$ cat src/rtl/mips_cpu_control_if.sv
// Bus between the multicycle MIPS control FSM and its datapath.
// The slave modport is the controller side; the master modport is the datapath side.
interface mips_cpu_control_if;
  logic [31:0] instr_rdata;
  logic        mem_waitrequest;
  logic        zero;
  logic        equal;
  logic        negative;
  logic        jump_target_zero;
  logic [3:0]  alu_control;
  logic [4:0]  alu_shift_amt;
  logic        alu_src_imm;
  logic        ir_write;
  logic        mem_read;
  logic        mem_write;
  logic        reg_write;
  logic        pc_write;
  logic        branch_taken;
  logic [2:0]  state;
  logic        active;

  modport slave (
    input  instr_rdata, mem_waitrequest, zero, equal, negative, jump_target_zero,
    output alu_control, alu_shift_amt, alu_src_imm, ir_write, mem_read, mem_write,
           reg_write, pc_write, branch_taken, state, active
  );

  modport master (
    output instr_rdata, mem_waitrequest, zero, equal, negative, jump_target_zero,
    input  alu_control, alu_shift_amt, alu_src_imm, ir_write, mem_read, mem_write,
           reg_write, pc_write, branch_taken, state, active
  );
endinterface

$ cat src/rtl/mips_cpu_control.sv
// Multicycle MIPS control unit: FETCH/DECODE/EXEC/MEM/WB sequencing with a HALT on JR $0.
// Strobes decode from the registered state and the current-cycle inputs so stalls and flags act immediately.
module mips_cpu_control (
  input  logic                  clk,
  input  logic                  reset,
  mips_cpu_control_if.slave     bus
);

  typedef enum logic [2:0] {
    S_FETCH  = 3'd0,
    S_DECODE = 3'd1,
    S_EXEC   = 3'd2,
    S_MEM    = 3'd3,
    S_WB     = 3'd4,
    S_HALT   = 3'd5
  } state_t;

  localparam logic [3:0] ALU_ADDU = 4'd0, ALU_SUBU = 4'd1, ALU_AND = 4'd2, ALU_OR  = 4'd3,
                         ALU_XOR  = 4'd4, ALU_SRL  = 4'd5, ALU_SRA = 4'd6, ALU_SLL = 4'd7,
                         ALU_SLT  = 4'd8, ALU_SLTU = 4'd9;

  localparam logic [5:0] OP_RTYPE = 6'h00, OP_BEQ = 6'h04, OP_BNE = 6'h05, OP_BLEZ = 6'h06,
                         OP_BGTZ  = 6'h07, OP_LW  = 6'h23, OP_SW  = 6'h2B;
  localparam logic [5:0] FN_JR = 6'h08;

  state_t      state_q, state_d;
  logic [31:0] ir_q;

  logic [5:0] opcode, funct;
  assign opcode = ir_q[31:26];
  assign funct  = ir_q[5:0];

  // Register fields consumed by the datapath, not by the controller.
  logic unused_ir_fields;
  assign unused_ir_fields = ^ir_q[25:11];

  // Returns {supported, alu op} for an R-type funct field.
  function automatic logic [4:0] rtype_alu(input logic [5:0] f);
    case (f)
      6'h21:   return {1'b1, ALU_ADDU};
      6'h23:   return {1'b1, ALU_SUBU};
      6'h24:   return {1'b1, ALU_AND};
      6'h25:   return {1'b1, ALU_OR};
      6'h26:   return {1'b1, ALU_XOR};
      6'h00:   return {1'b1, ALU_SLL};
      6'h02:   return {1'b1, ALU_SRL};
      6'h03:   return {1'b1, ALU_SRA};
      6'h2A:   return {1'b1, ALU_SLT};
      6'h2B:   return {1'b1, ALU_SLTU};
      default: return {1'b0, ALU_ADDU};
    endcase
  endfunction

  // Returns {supported, alu op} for an immediate ALU opcode.
  function automatic logic [4:0] itype_alu(input logic [5:0] op);
    case (op)
      6'h09:   return {1'b1, ALU_ADDU};
      6'h0C:   return {1'b1, ALU_AND};
      6'h0D:   return {1'b1, ALU_OR};
      6'h0E:   return {1'b1, ALU_XOR};
      6'h0A:   return {1'b1, ALU_SLT};
      6'h0B:   return {1'b1, ALU_SLTU};
      default: return {1'b0, ALU_ADDU};
    endcase
  endfunction

  logic [4:0] r_dec, i_dec;
  assign r_dec = rtype_alu(funct);
  assign i_dec = itype_alu(opcode);

  logic [3:0] alu_ctl;
  logic       alu_imm, irw, mrd, mwr, rwr, pcw, btk;

  always_comb begin
    state_d = state_q;
    alu_ctl = ALU_ADDU;
    alu_imm = 1'b0;
    irw     = 1'b0;
    mrd     = 1'b0;
    mwr     = 1'b0;
    rwr     = 1'b0;
    pcw     = 1'b0;
    btk     = 1'b0;
    case (state_q)
      S_FETCH: begin
        mrd = 1'b1;
        if (!bus.mem_waitrequest) begin
          irw     = 1'b1;
          state_d = S_DECODE;
        end
      end
      S_DECODE: state_d = S_EXEC;
      S_EXEC: begin
        if (opcode == OP_RTYPE) begin
          if (r_dec[4]) begin
            alu_ctl = r_dec[3:0];
            state_d = S_WB;
          end else if (funct == FN_JR) begin
            if (bus.jump_target_zero) begin
              state_d = S_HALT;
            end else begin
              pcw     = 1'b1;
              btk     = 1'b1;
              state_d = S_FETCH;
            end
          end else begin
            pcw     = 1'b1;
            state_d = S_FETCH;
          end
        end else if (i_dec[4]) begin
          alu_ctl = i_dec[3:0];
          alu_imm = 1'b1;
          state_d = S_WB;
        end else if (opcode == OP_LW || opcode == OP_SW) begin
          alu_imm = 1'b1;
          state_d = S_MEM;
        end else if (opcode inside {OP_BEQ, OP_BNE, OP_BLEZ, OP_BGTZ}) begin
          alu_ctl = ALU_SUBU;
          pcw     = 1'b1;
          state_d = S_FETCH;
          case (opcode)
            OP_BEQ:  btk = bus.equal;
            OP_BNE:  btk = !bus.equal;
            OP_BLEZ: btk = bus.zero | bus.negative;
            default: btk = !bus.zero & !bus.negative;
          endcase
        end else begin
          pcw     = 1'b1;
          state_d = S_FETCH;
        end
      end
      S_MEM: begin
        alu_imm = 1'b1;
        if (opcode == OP_LW) mrd = 1'b1;
        else                 mwr = 1'b1;
        if (!bus.mem_waitrequest) begin
          if (opcode == OP_LW) begin
            state_d = S_WB;
          end else begin
            pcw     = 1'b1;
            state_d = S_FETCH;
          end
        end
      end
      S_WB: begin
        rwr     = 1'b1;
        pcw     = 1'b1;
        state_d = S_FETCH;
      end
      S_HALT:  state_d = S_HALT;
      default: state_d = S_FETCH;
    endcase
    // Reset silences everything in the same cycle, including a stalled store.
    if (reset) begin
      alu_ctl = ALU_ADDU;
      alu_imm = 1'b0;
      irw     = 1'b0;
      mrd     = 1'b0;
      mwr     = 1'b0;
      rwr     = 1'b0;
      pcw     = 1'b0;
      btk     = 1'b0;
    end
  end

  always_ff @(posedge clk) begin
    if (reset) begin
      state_q <= S_FETCH;
      ir_q    <= 32'h0000_0000;
    end else begin
      state_q <= state_d;
      if (irw) ir_q <= bus.instr_rdata;
    end
  end

  assign bus.alu_control   = alu_ctl;
  assign bus.alu_shift_amt = ir_q[10:6];
  assign bus.alu_src_imm   = alu_imm;
  assign bus.ir_write      = irw;
  assign bus.mem_read      = mrd;
  assign bus.mem_write     = mwr;
  assign bus.reg_write     = rwr;
  assign bus.pc_write      = pcw;
  assign bus.branch_taken  = btk;
  assign bus.state         = state_q;
  assign bus.active        = (state_q != S_HALT);

endmodule

$ cat src/flat_wrapper.sv
// flat-port wrapper written by rule: the top's interface ports become plain ports
module mips_cpu_control_flat 
  (clk, reset, bus_instr_rdata, bus_mem_waitrequest, bus_zero, bus_equal, bus_negative, bus_jump_target_zero, bus_alu_control, bus_alu_shift_amt, bus_alu_src_imm, bus_ir_write, bus_mem_read, bus_mem_write, bus_reg_write, bus_pc_write, bus_branch_taken, bus_state, bus_active);
  mips_cpu_control_if bus_i ();
  input  logic clk;
  input  logic reset;
  input wire logic [$bits(bus_i.instr_rdata)-1:0] bus_instr_rdata;
  input wire logic [$bits(bus_i.mem_waitrequest)-1:0] bus_mem_waitrequest;
  input wire logic [$bits(bus_i.zero)-1:0] bus_zero;
  input wire logic [$bits(bus_i.equal)-1:0] bus_equal;
  input wire logic [$bits(bus_i.negative)-1:0] bus_negative;
  input wire logic [$bits(bus_i.jump_target_zero)-1:0] bus_jump_target_zero;
  output wire logic [$bits(bus_i.alu_control)-1:0] bus_alu_control;
  output wire logic [$bits(bus_i.alu_shift_amt)-1:0] bus_alu_shift_amt;
  output wire logic [$bits(bus_i.alu_src_imm)-1:0] bus_alu_src_imm;
  output wire logic [$bits(bus_i.ir_write)-1:0] bus_ir_write;
  output wire logic [$bits(bus_i.mem_read)-1:0] bus_mem_read;
  output wire logic [$bits(bus_i.mem_write)-1:0] bus_mem_write;
  output wire logic [$bits(bus_i.reg_write)-1:0] bus_reg_write;
  output wire logic [$bits(bus_i.pc_write)-1:0] bus_pc_write;
  output wire logic [$bits(bus_i.branch_taken)-1:0] bus_branch_taken;
  output wire logic [$bits(bus_i.state)-1:0] bus_state;
  output wire logic [$bits(bus_i.active)-1:0] bus_active;
  assign bus_i.instr_rdata = bus_instr_rdata;
  assign bus_i.mem_waitrequest = bus_mem_waitrequest;
  assign bus_i.zero = bus_zero;
  assign bus_i.equal = bus_equal;
  assign bus_i.negative = bus_negative;
  assign bus_i.jump_target_zero = bus_jump_target_zero;
  assign bus_alu_control = bus_i.alu_control;
  assign bus_alu_shift_amt = bus_i.alu_shift_amt;
  assign bus_alu_src_imm = bus_i.alu_src_imm;
  assign bus_ir_write = bus_i.ir_write;
  assign bus_mem_read = bus_i.mem_read;
  assign bus_mem_write = bus_i.mem_write;
  assign bus_reg_write = bus_i.reg_write;
  assign bus_pc_write = bus_i.pc_write;
  assign bus_branch_taken = bus_i.branch_taken;
  assign bus_state = bus_i.state;
  assign bus_active = bus_i.active;
  mips_cpu_control u_core (.clk(clk), .reset(reset), .bus(bus_i));
endmodule
$ cat config.mk
export PLATFORM = ihp-sg13g2
export DESIGN_NAME = mips_cpu_control_flat
export DESIGN_NICKNAME = d
export VERILOG_FILES = /design/src/rtl/mips_cpu_control_if.sv /design/src/rtl/mips_cpu_control.sv /design/src/flat_wrapper.sv
export SDC_FILE = /design/constraint.sdc
export NUM_CORES = 1
export LEC_CHECK = 0
export BUFFER_PORTS_ARGS = -buffer_cell sg13g2_buf_4
export CAP_MARGIN = 20
export CORE_MARGIN = 20
export CORE_UTILIZATION = 40
export DETAILED_ROUTE_END_ITERATION = 6
export GPL_ROUTABILITY_DRIVEN = 0
export GPL_TIMING_DRIVEN = 0
export PLACE_DENSITY = 0.66
export SYNTH_ARGS = -nofsm -noshare
export SYNTH_HDL_FRONTEND = slang
export SYNTH_SLANG_ARGS = --single-unit
$ cat constraint.sdc
create_clock -name clk -period 1.6 [get_ports clk]
set_input_delay 0 -clock clk [delete_from_list [all_inputs] [get_ports clk]]
set_output_delay 0 -clock clk [all_outputs]
set_load 0.02 [all_outputs]
==> results of run 1 <==
==> what timing repair did <==
item	4_1_cts	5_1_grt
hold buffers	17	0
endpoints found under the setup margin	0	9
hold endpoints to repair	17	0
setup buffers	0	3
resized for setup	0	1
==> cell families after synthesis <==
group                     after synthesis  share of synthesized area [%]
and+or+nand+nor                       106                           35.8
DFF                                    20                           37.8
xor gates and xnor gates                1                          0.560
AOI/OAI and AO/OA                      45                           16.7
buffers and inverters                  25                           8.82
other                                   1                          0.280
==> Yosys cell counts, types with 2 or more instances <==
cell type  instances
o21ai_1           10
nor3_1             4
a21oi_1           27
dfrbpq_1          20
buf_2              2
nand4_1            4
a22oi_1            5
a221oi_1           3
nor2b_1            5
and2_1             4
buf_1              9
or3_1              2
inv_1              9
nor2_1            14
or2_1              3
nand3_1           12
nor2_2             2
nand2_1           43
nor3_2             2
nand2b_1           3
or4_1              2
buf_8              3
==> power by group through the flow <==
stage | registers, mW | logic [mW] | clock network (mW)
final | 0.733 | 0.267 | 0.229
after global routing | 0.735 | 0.292 | 0.258
after CTS | 0.732 | 0.258 | 0.239
after detailed placement | 0.741 | 0.231 | 0
after global placement | 0.740 | 0.223 | 0
after floorplan | 0.736 | 0.140 | 0
==> worst min-delay path: cells and delay by family <==
kind | cells | cell delay [ps]
AO/OA/AOI/OAI | 1 | 90
buffers and inverters | 1 | 70
AND/OR/NAND/NOR | 1 | 30
==> layout make-up <==
class	instances	area (um2)
Fill cell	339	2240
Multi-Input combinational cell	152	1380
Timing Repair Buffer	73	1010
Sequential cell	20	980
Buffer	15	169
Tie cell	20	145
Clock buffer	5	72.6
Inverter	10	59.9
==> worst max-delay path by stage <==
stage / slack (ps) / cells after the start / end / start
6_report: 140 / 10 / bus_ir_write / u_core.bus.state[0]
5_1_grt: 3 / 8 / bus_branch_taken / u_core.ir_q[29]
4_1_cts: 80 / 10 / bus_ir_write / u_core.bus.state[0]
3_3_place_gp: 430 / 6 / u_core.ir_q[7] / u_core.bus.state[1]
2_1_floorplan: 590 / 7 / u_core.ir_q[31] / u_core.bus.state[0]
3_5_place_dp: 110 / 9 / u_core.ir_q[10] / u_core.bus.state[0]
==> registers in the layout, indices dropped and copies added, names as in the netlist <==
| signal | count |
|---|---|
| u_core.ir_q | 17 |
| u_core.bus.state | 3 |
==> through the flow <==
step                instances  setup slack, ps
finish                    295              143
global route              295             3.37
CTS                       292             75.4
detailed placement        270              115
global placement          260              426
floorplan                 217              594
==> layer usage <==
metal | wire length (um) | share of wire [%]
Metal5 | 0 | 0
Metal4 | 97 | 1.6
Metal3 | 2610 | 43
Metal2 | 3340 | 55
==> qor.yml, run 1 <==
logic_synthesis:
  ys_seq_area_share_pct: 37.8
  synth_top_area_cell: "dfrbpq_1"
  synth-main-ff-cell: "dfrbpq_1"
  yosys.area.top_type_share_pct: 37.8
  yosys_register_bits: 20
  ys_types: 32
  avgSynthCellArea_um2: 13.1
  ys_warn_count: 1
  synth_area_um2: 2590
  synth_area_leaders: "dfrbpq_1 (38%), nand2_1 (12%), a21oi_1 (9.5%), nand3_1 (4.2%), nor2_1 (3.9%)"
  netlist_instances: 198
clock_network:
  clock_latency_ps: 190
  numCtsBuffers: 5
  cts.reportedPaths.clkPinSlew_ps: 40
  cts-root-buf: "buf_4"
  clockBufferDepth: 2
  cts.sinks: 20
  cts_tree: "built"
  htreeDepth: 2
worst_setup_path:
  r2r_start: "u_core.bus.state[0]"
  path_common_cell: "buf_1"
  path_max_fanout: 8
  worstPathBufferInverterCount: 8
  worst_setup_path_start_kind: "register"
  arrival_ps: 1460
  cp.required_ps: 1600
  path_class: "reg2out"
  r2r-end: "u_core.ir_q[10]"
  slowest_delay_ps: 190
  path_cells: "buf_4 -> buf_1 -> inv_4 -> nand4_1 -> buf_1 -> buf_2 -> buf_1 -> buf_1 -> nor2_1 -> buf_4"
  slowest_stage: "dfrbpq_1"
  critical-path-top-delay-family: "buffers and inverters"
  r2r_slack_ps: 180
  endpoint_kind: "output port"
  ff2ff_path_depth: 10
drt:
  first_pass_iters: 4
  drtAntennaViolNets: 0
  drt-vias-per-instance: 5.40
  vias: 1593
  drtIter0Drc: 64
  drc: 0
  wl_per_cell_um: 20.5
  wl_um: 6050
grt:
  grt_max_degree: 9
  antenna_found_initial: 0
  track_usage_pct: 6.00
  grt_pass1_wl_um: 9670
  grt-busiest-layer: "Metal2"
  gr-total-overflow: 0
  grt_pass1_vias: 1634
  use_metal4_pct: 0
  metal3_usage_pct: 8.74
  use_metal2_pct: 16.2
final_layout:
  layout_common_cells: "buf_4 (49), nand2_1 (43), a21oi_1 (27)"
  final_common_cell: "buf_4"
  diodes: 0
  drive_gt1_share_pct: 21.7
  area_delta_synth_final_pct: 47.3
  postLayoutCoreUtil_pct: 63.0
  final_nets: 336
  fin_area_um2: 3820
power:
  seqPwrFrac_pct: 59.6
  p_int_uw: 967
  p_sw_share_pct: 21.2
  combPwrFrac_pct: 21.7
  power_density_nw_per_um2: 322
  power.share.clock_pct: 18.6
  power_mw: 1.23
  p_leak_nw: 165
  p_switching_uw: 261
  vdd_drop_max_uv: 3100
timing:
  skew_ps: 4.13
  min_period_ps: 1460
  fmax_ghz: 0.686
  final_max_slew_viol_count: 0
  finalSetupViolCount: 0
  rsz0062_at_grt: "no"
  maxSlewHeadroom_pct: 91.6
  final.period_utilization_pct: 91.1
  worst_pin_slew_ps: 210
  tns_ps: 0
  hold_viol_final: 0
  fin_hold_ws_ps: 33.2
  drv_fanout: 0
floorplan:
  rows: 20
  die_h_um: 120
  die-area_um2: 14500
  tap_cells: 0
  fp.dieW_um: 120
  core_um2: 6060
  pin_count: 59
  initial_core_util_pct: 42.8
hold_path:
  hp-start: "bus_mem_waitrequest"
  hold_depth: 3
  hp-class: "in2reg"
  min_to: "u_core.bus.state[1]"
status:
  status: "finished, final reports clean"
placed_design:
  dp_hpwl_um: 4660
  port_buffers: 43
  placed_area_um2: 3430
run:
  maxCapViolations: 0
Note: power is estimated with default switching activity, not from simulation.
==> inputs of run 2 (changes only) <==
- CTS_BUF_LIST: unset -> sg13g2_buf_8
- clock period: 1.6 -> 1.7 ns (I/O delays scaled with it)
==> qor.yml, run 2 (synthesis results as in run 1) <==
grt:
  grt_pass1_vias: 1546
  gr-total-overflow: 0
  grt_max_degree: 9
  grt_pass1_wl_um: 9220
  antenna_found_initial: 0
  track_usage_pct: 5.72
power:
  power_density_nw_per_um2: 352
  combPwrFrac_pct: 17.5
  power.share.clock_pct: 27.1
  power_mw: 1.25
  vdd_drop_max_uv: 5140
  seqPwrFrac_pct: 55.4
  p_int_uw: 995
  p_sw_share_pct: 20.3
  p_switching_uw: 254
  p_leak_nw: 173
worst_setup_path:
  arrival_ps: 1490
  slowest_delay_ps: 280
  r2r_start: "u_core.bus.state[0]"
  r2r-end: "u_core.ir_q[30]"
  endpoint_kind: "register"
  worst_setup_path_start_kind: "register"
  path_cells: "buf_4 -> buf_1 -> inv_4 -> nand2_1 -> nor3_2 -> buf_8 -> buf_1 -> nand2_1 -> a21oi_1"
  cp.required_ps: 1710
  path_max_fanout: 8
  critical-path-top-delay-family: "buffers and inverters"
  slowest_stage: "nor3_2"
  path_class: "reg2reg"
  ff2ff_path_depth: 9
  worstPathBufferInverterCount: 5
  r2r_slack_ps: 220
timing:
  maxSlewHeadroom_pct: 87.7
  hold_viol_final: 0
  setup_ws_ps: 223
  worst_pin_slew_ps: 309
  final_max_slew_viol_count: 0
  drv_fanout: 0
  final.period_utilization_pct: 86.9
  tns_ps: 0
  skew_ps: 2.27
  finalSetupViolCount: 0
  min_period_ps: 1480
  fmax_ghz: 0.677
  rsz0062_at_grt: "no"
clock_network:
  clockBufferDepth: 2
  cts.reportedPaths.clkPinSlew_ps: 30
  hold_buffers: 0
  cts.sinks: 20
  cts_tree: "built"
  cts_resized: 0
  cts_setup_buffers: 0
  clock_latency_ps: 140
  htreeDepth: 2
  numCtsBuffers: 5
  cts-root-buf: "buf_8"
hold_path:
  hp-class: "in2reg"
  min_to: "u_core.ir_q[2]"
  hold_depth: 3
  hp-start: "bus_instr_rdata[2]"
floorplan:
  initial_core_util_pct: 42.8
  pin_count: 59
  core_um2: 6060
  rows: 20
  die_h_um: 120
  die-area_um2: 14500
  tap_cells: 0
  fp.dieW_um: 120
final_layout:
  postLayoutCoreUtil_pct: 58.5
  final_nets: 316
  diodes: 0
  layout_common_cells: "buf_4 (44), nand2_1 (43), a21oi_1 (27), dfrbpq_1 (20), tiehi (20)"
  area_delta_synth_final_pct: 36.8
  largest_reg_flops: 17
  drive_gt1_share_pct: 22.5
  largest_register: "u_core.ir_q"
  final_common_cell: "buf_4"
placed_design:
  port_buffers: 43
  dp_hpwl_um: 4660
  pre_cts_ws_ps: 215
drt:
  drt-vias-per-instance: 5.36
  drc: 0
  drtIter0Drc: 57
  wl_per_cell_um: 20.7
  vias: 1475
  wl_um: 5700
  drtAntennaViolNets: 0
  first_pass_iters: 4
status:
  status: "finished, final reports clean"
run:
  maxCapViolations: 0
run 2: changes by cell type in the layout (fill, tap and decap cells not counted):
cell	before	now
dlygate4sd3_1	17	0
buf_8	4	8
buf_4	49	44
buf_2	3	2
buf_1	20	19
run 2: cell type report:
cell class / instances / area, um2
tie: 20 / 145
buffer: 15 / 169
fill: 370 / 2520
clock buffer: 5 / 118
timing repair buffer: 53 / 697
inverter: 10 / 59.9
multi-input combinational: 152 / 1380
sequential: 20 / 980
run 2: metrics by stage:
step | cell area [um2] | std cells | hold slack (ps)
after floorplan | 2730 | 217 | 64.5
after global placement | 3350 | 260 | 171
after detailed placement | 3430 | 270 | 171
after CTS | 3540 | 275 | 19.6
after global routing | 3540 | 275 | 30.8
final | 3540 | 275 | 29.7
run 2: how the worst max path moves through the flow:
stage | from | to | slack [ps] | cells past startpoint
after global placement | u_core.bus.state[1] | u_core.ir_q[7] | 530 | 6
final | u_core.bus.state[0] | u_core.ir_q[30] | 220 | 9
after floorplan | u_core.bus.state[0] | u_core.ir_q[31] | 690 | 7
after detailed placement | u_core.bus.state[0] | u_core.ir_q[10] | 210 | 9
after global routing | u_core.bus.state[0] | u_core.ir_q[29] | 80 | 9
after CTS | u_core.bus.state[0] | u_core.ir_q[10] | 200 | 9
run 2: power groups by stage:
stage	Clock, mW	Sequential [mW]	Combinational [mW]
2_1_floorplan	0	0.693	0.132
3_3_place_gp	0	0.696	0.210
3_5_place_dp	0	0.697	0.217
4_1_cts	0.352	0.692	0.218
5_1_grt	0.368	0.695	0.241
6_report	0.339	0.692	0.218
run 2: metal layers:
metal   part of all wire [%]  routed length [um]  global-route usage [%]
Metal3                    45                2550                    8.74
Metal4                  0.60                  34                       0
Metal2                    55                3120                    14.9
Metal5                     0                   0                       0
run 2: worst min-delay path: cells and delay by family:
kind	cells	cell delay [ps]
buffers and inverters	1	60
AOI/OAI and AO/OA	1	50
and+or+nand+nor	1	30
==> inputs of run 3 (changes only) <==
- CORE_MARGIN: 20 -> 22
- PLACE_DENSITY: 0.66 -> 0.69
- clock period: 1.7 -> 1.3 ns (I/O delays scaled with it)
==> qor.yml, run 3 (synthesis results as in run 1) <==
floorplan:
  initial_core_util_pct: 40.7
  rows: 21
  core_um2: 6360
  die_h_um: 124
  die-area_um2: 15500
  pin_count: 59
  tap_cells: 0
  fp.dieW_um: 124
grt:
  gr-total-overflow: 0
  grt_pass1_vias: 1594
  grt_pass1_wl_um: 9440
  antenna_found_initial: 0
  grt_max_degree: 9
  track_usage_pct: 5.43
final_layout:
  largest_reg_flops: 17
  largest_register: "u_core.ir_q"
  final_common_cell: "buf_4"
  postLayoutCoreUtil_pct: 58.5
  fillers: 381
  drive_gt1_share_pct: 26.5
  layout_common_cells: "buf_4 (48), nand2_1 (43), a21oi_1 (27), tiehi (20)"
  final_nets: 324
  diodes: 0
  area_delta_synth_final_pct: 43.6
  fin_cells: 283
  fin_area_um2: 3720
power:
  p_int_mw: 1.33
  vdd_drop_max_uv: 5150
  p_leak_nw: 188
  combPwrFrac_pct: 19.3
  power_mw: 1.67
  p_sw_share_pct: 20.3
  p_switching_uw: 338
  power.share.clock_pct: 26.4
  seqPwrFrac_pct: 54.3
  power_density_nw_per_um2: 449
placed_design:
  dp_hpwl_um: 4600
  port_buffers: 43
  dp.cells: 270
  placed_area_um2: 3430
worst_setup_path:
  r2r-end: "u_core.bus.state[0]"
  cp.required_ps: 1300
  slowest_stage: "dfrbpq_2"
  endpoint_kind: "output port"
  arrival_ps: 1230
  path_max_fanout: 8
  worst_setup_path_start_kind: "register"
  slowest_delay_ps: 190
  path_cells: "buf_8 -> buf_16 -> nor3_2 -> nand3_1 -> nor2_2 -> nand4_1 -> a21oi_1 -> buf_4"
  path_class: "reg2out"
  ff2ff_path_depth: 10
  r2r_start: "u_core.ir_q[29]"
  r2r_slack_ps: 100
clock_network:
  htreeDepth: 2
  cts.reportedPaths.clkPinSlew_ps: 30
  clockBufferDepth: 2
  clock_latency_ps: 140
  cts-root-buf: "buf_8"
  numCtsBuffers: 5
  cts_tree: "built"
  cts.sinks: 20
  hold_buffers: 0
timing:
  fin_hold_ws_ps: 26.1
  rsz0062_at_grt: "yes"
  maxSlewHeadroom_pct: 92.7
  skew_ps: 0.617
  min_period_ps: 1230
  drv_fanout: 0
  finalSetupViolCount: 0
  worst_pin_slew_ps: 184
  hold_viol_final: 0
  final.period_utilization_pct: 94.6
  final_max_slew_viol_count: 0
  fmax_ghz: 0.813
hold_path:
  hp-class: "in2reg"
  min_to: "u_core.ir_q[9]"
  hold_depth: 3
  hp-start: "bus_instr_rdata[9]"
drt:
  wl_metal3_um: 2610
  drtAntennaViolNets: 0
  wl_um: 5790
  drc: 0
  drtIter0Drc: 65
  vias: 1511
  metal2_length_um: 3030
  wl_metal4_um: 151
  drt-vias-per-instance: 5.34
  first_pass_iters: 4
  wl_per_cell_um: 20.5
status:
  status: "finished, final reports clean"
run:
  maxCapViolations: 0
==> run 3: through the flow <==
step / setup slack [ps] / TNS (ps)
after floorplan: 294 / 0
after global placement: 143 / 0
after detailed placement: -180 / -1350
after CTS: 2.92 / 0
after global routing: -67.3 / -86.7
final: 70.7 / 0
==> run 3: worst max-delay path by stage <==
stage                              startpoint               end  slack, ps  cells past startpoint
after detailed placement  u_core.bus.state[0]    u_core.ir_q[7]       -180                      9
after CTS                 u_core.bus.state[0]    u_core.ir_q[7]          3                      9
after global routing          u_core.ir_q[29]  bus_branch_taken        -70                      8
after global placement    u_core.bus.state[1]   u_core.ir_q[31]        140                      6
after floorplan           u_core.bus.state[0]   u_core.ir_q[31]        290                      7
final                         u_core.ir_q[29]  bus_branch_taken         70                      8
==> run 3: worst max-delay path: cells and delay by family, from the launching register on <==
| family | cells | cell delay (ps) |
|---|---|---|
| DFF | 1 | 190 |
| AOI/OAI and AO/OA | 1 | 130 |
| buffers and inverters | 3 | 280 |
| and+or+nand+nor | 4 | 490 |
==> run 3: layout make-up <==
| cell class | count | area, um2 | share of cell area (%) |
|---|---|---|---|
| clock buffer | 5 | 118 | 3.17 |
| buffer | 14 | 161 | 4.34 |
| tie | 20 | 145 | 3.90 |
| multi-input combinational | 152 | 1390 | 37.3 |
| sequential | 20 | 983 | 26.4 |
| timing repair buffer | 62 | 865 | 23.3 |
| inverter | 10 | 59.9 | 1.61 |
==> run 3: repair_timing <==
item                                    CTS  global route
setup buffers                             6             3
endpoints found under the setup margin   13            20
gates cloned                              0             0
gates resized for setup                  10            13
pin swaps                                 6            10
==> run 3: power groups by stage <==
stage               Clock, mW  Combinational (mW)  Sequential [mW]
floorplan                   0               0.173            0.906
global placement            0               0.273            0.910
detailed placement          0               0.283            0.911
CTS                     0.453               0.303            0.905
global route            0.478               0.355            0.910
finish                  0.441               0.322            0.906
==> run 3: per-layer routing <==
layer	global-route usage [%]	part of all wire [%]
Metal4	0.152	2.6
Metal2	13.7	52
Metal5	0	0
Metal3	8.53	45
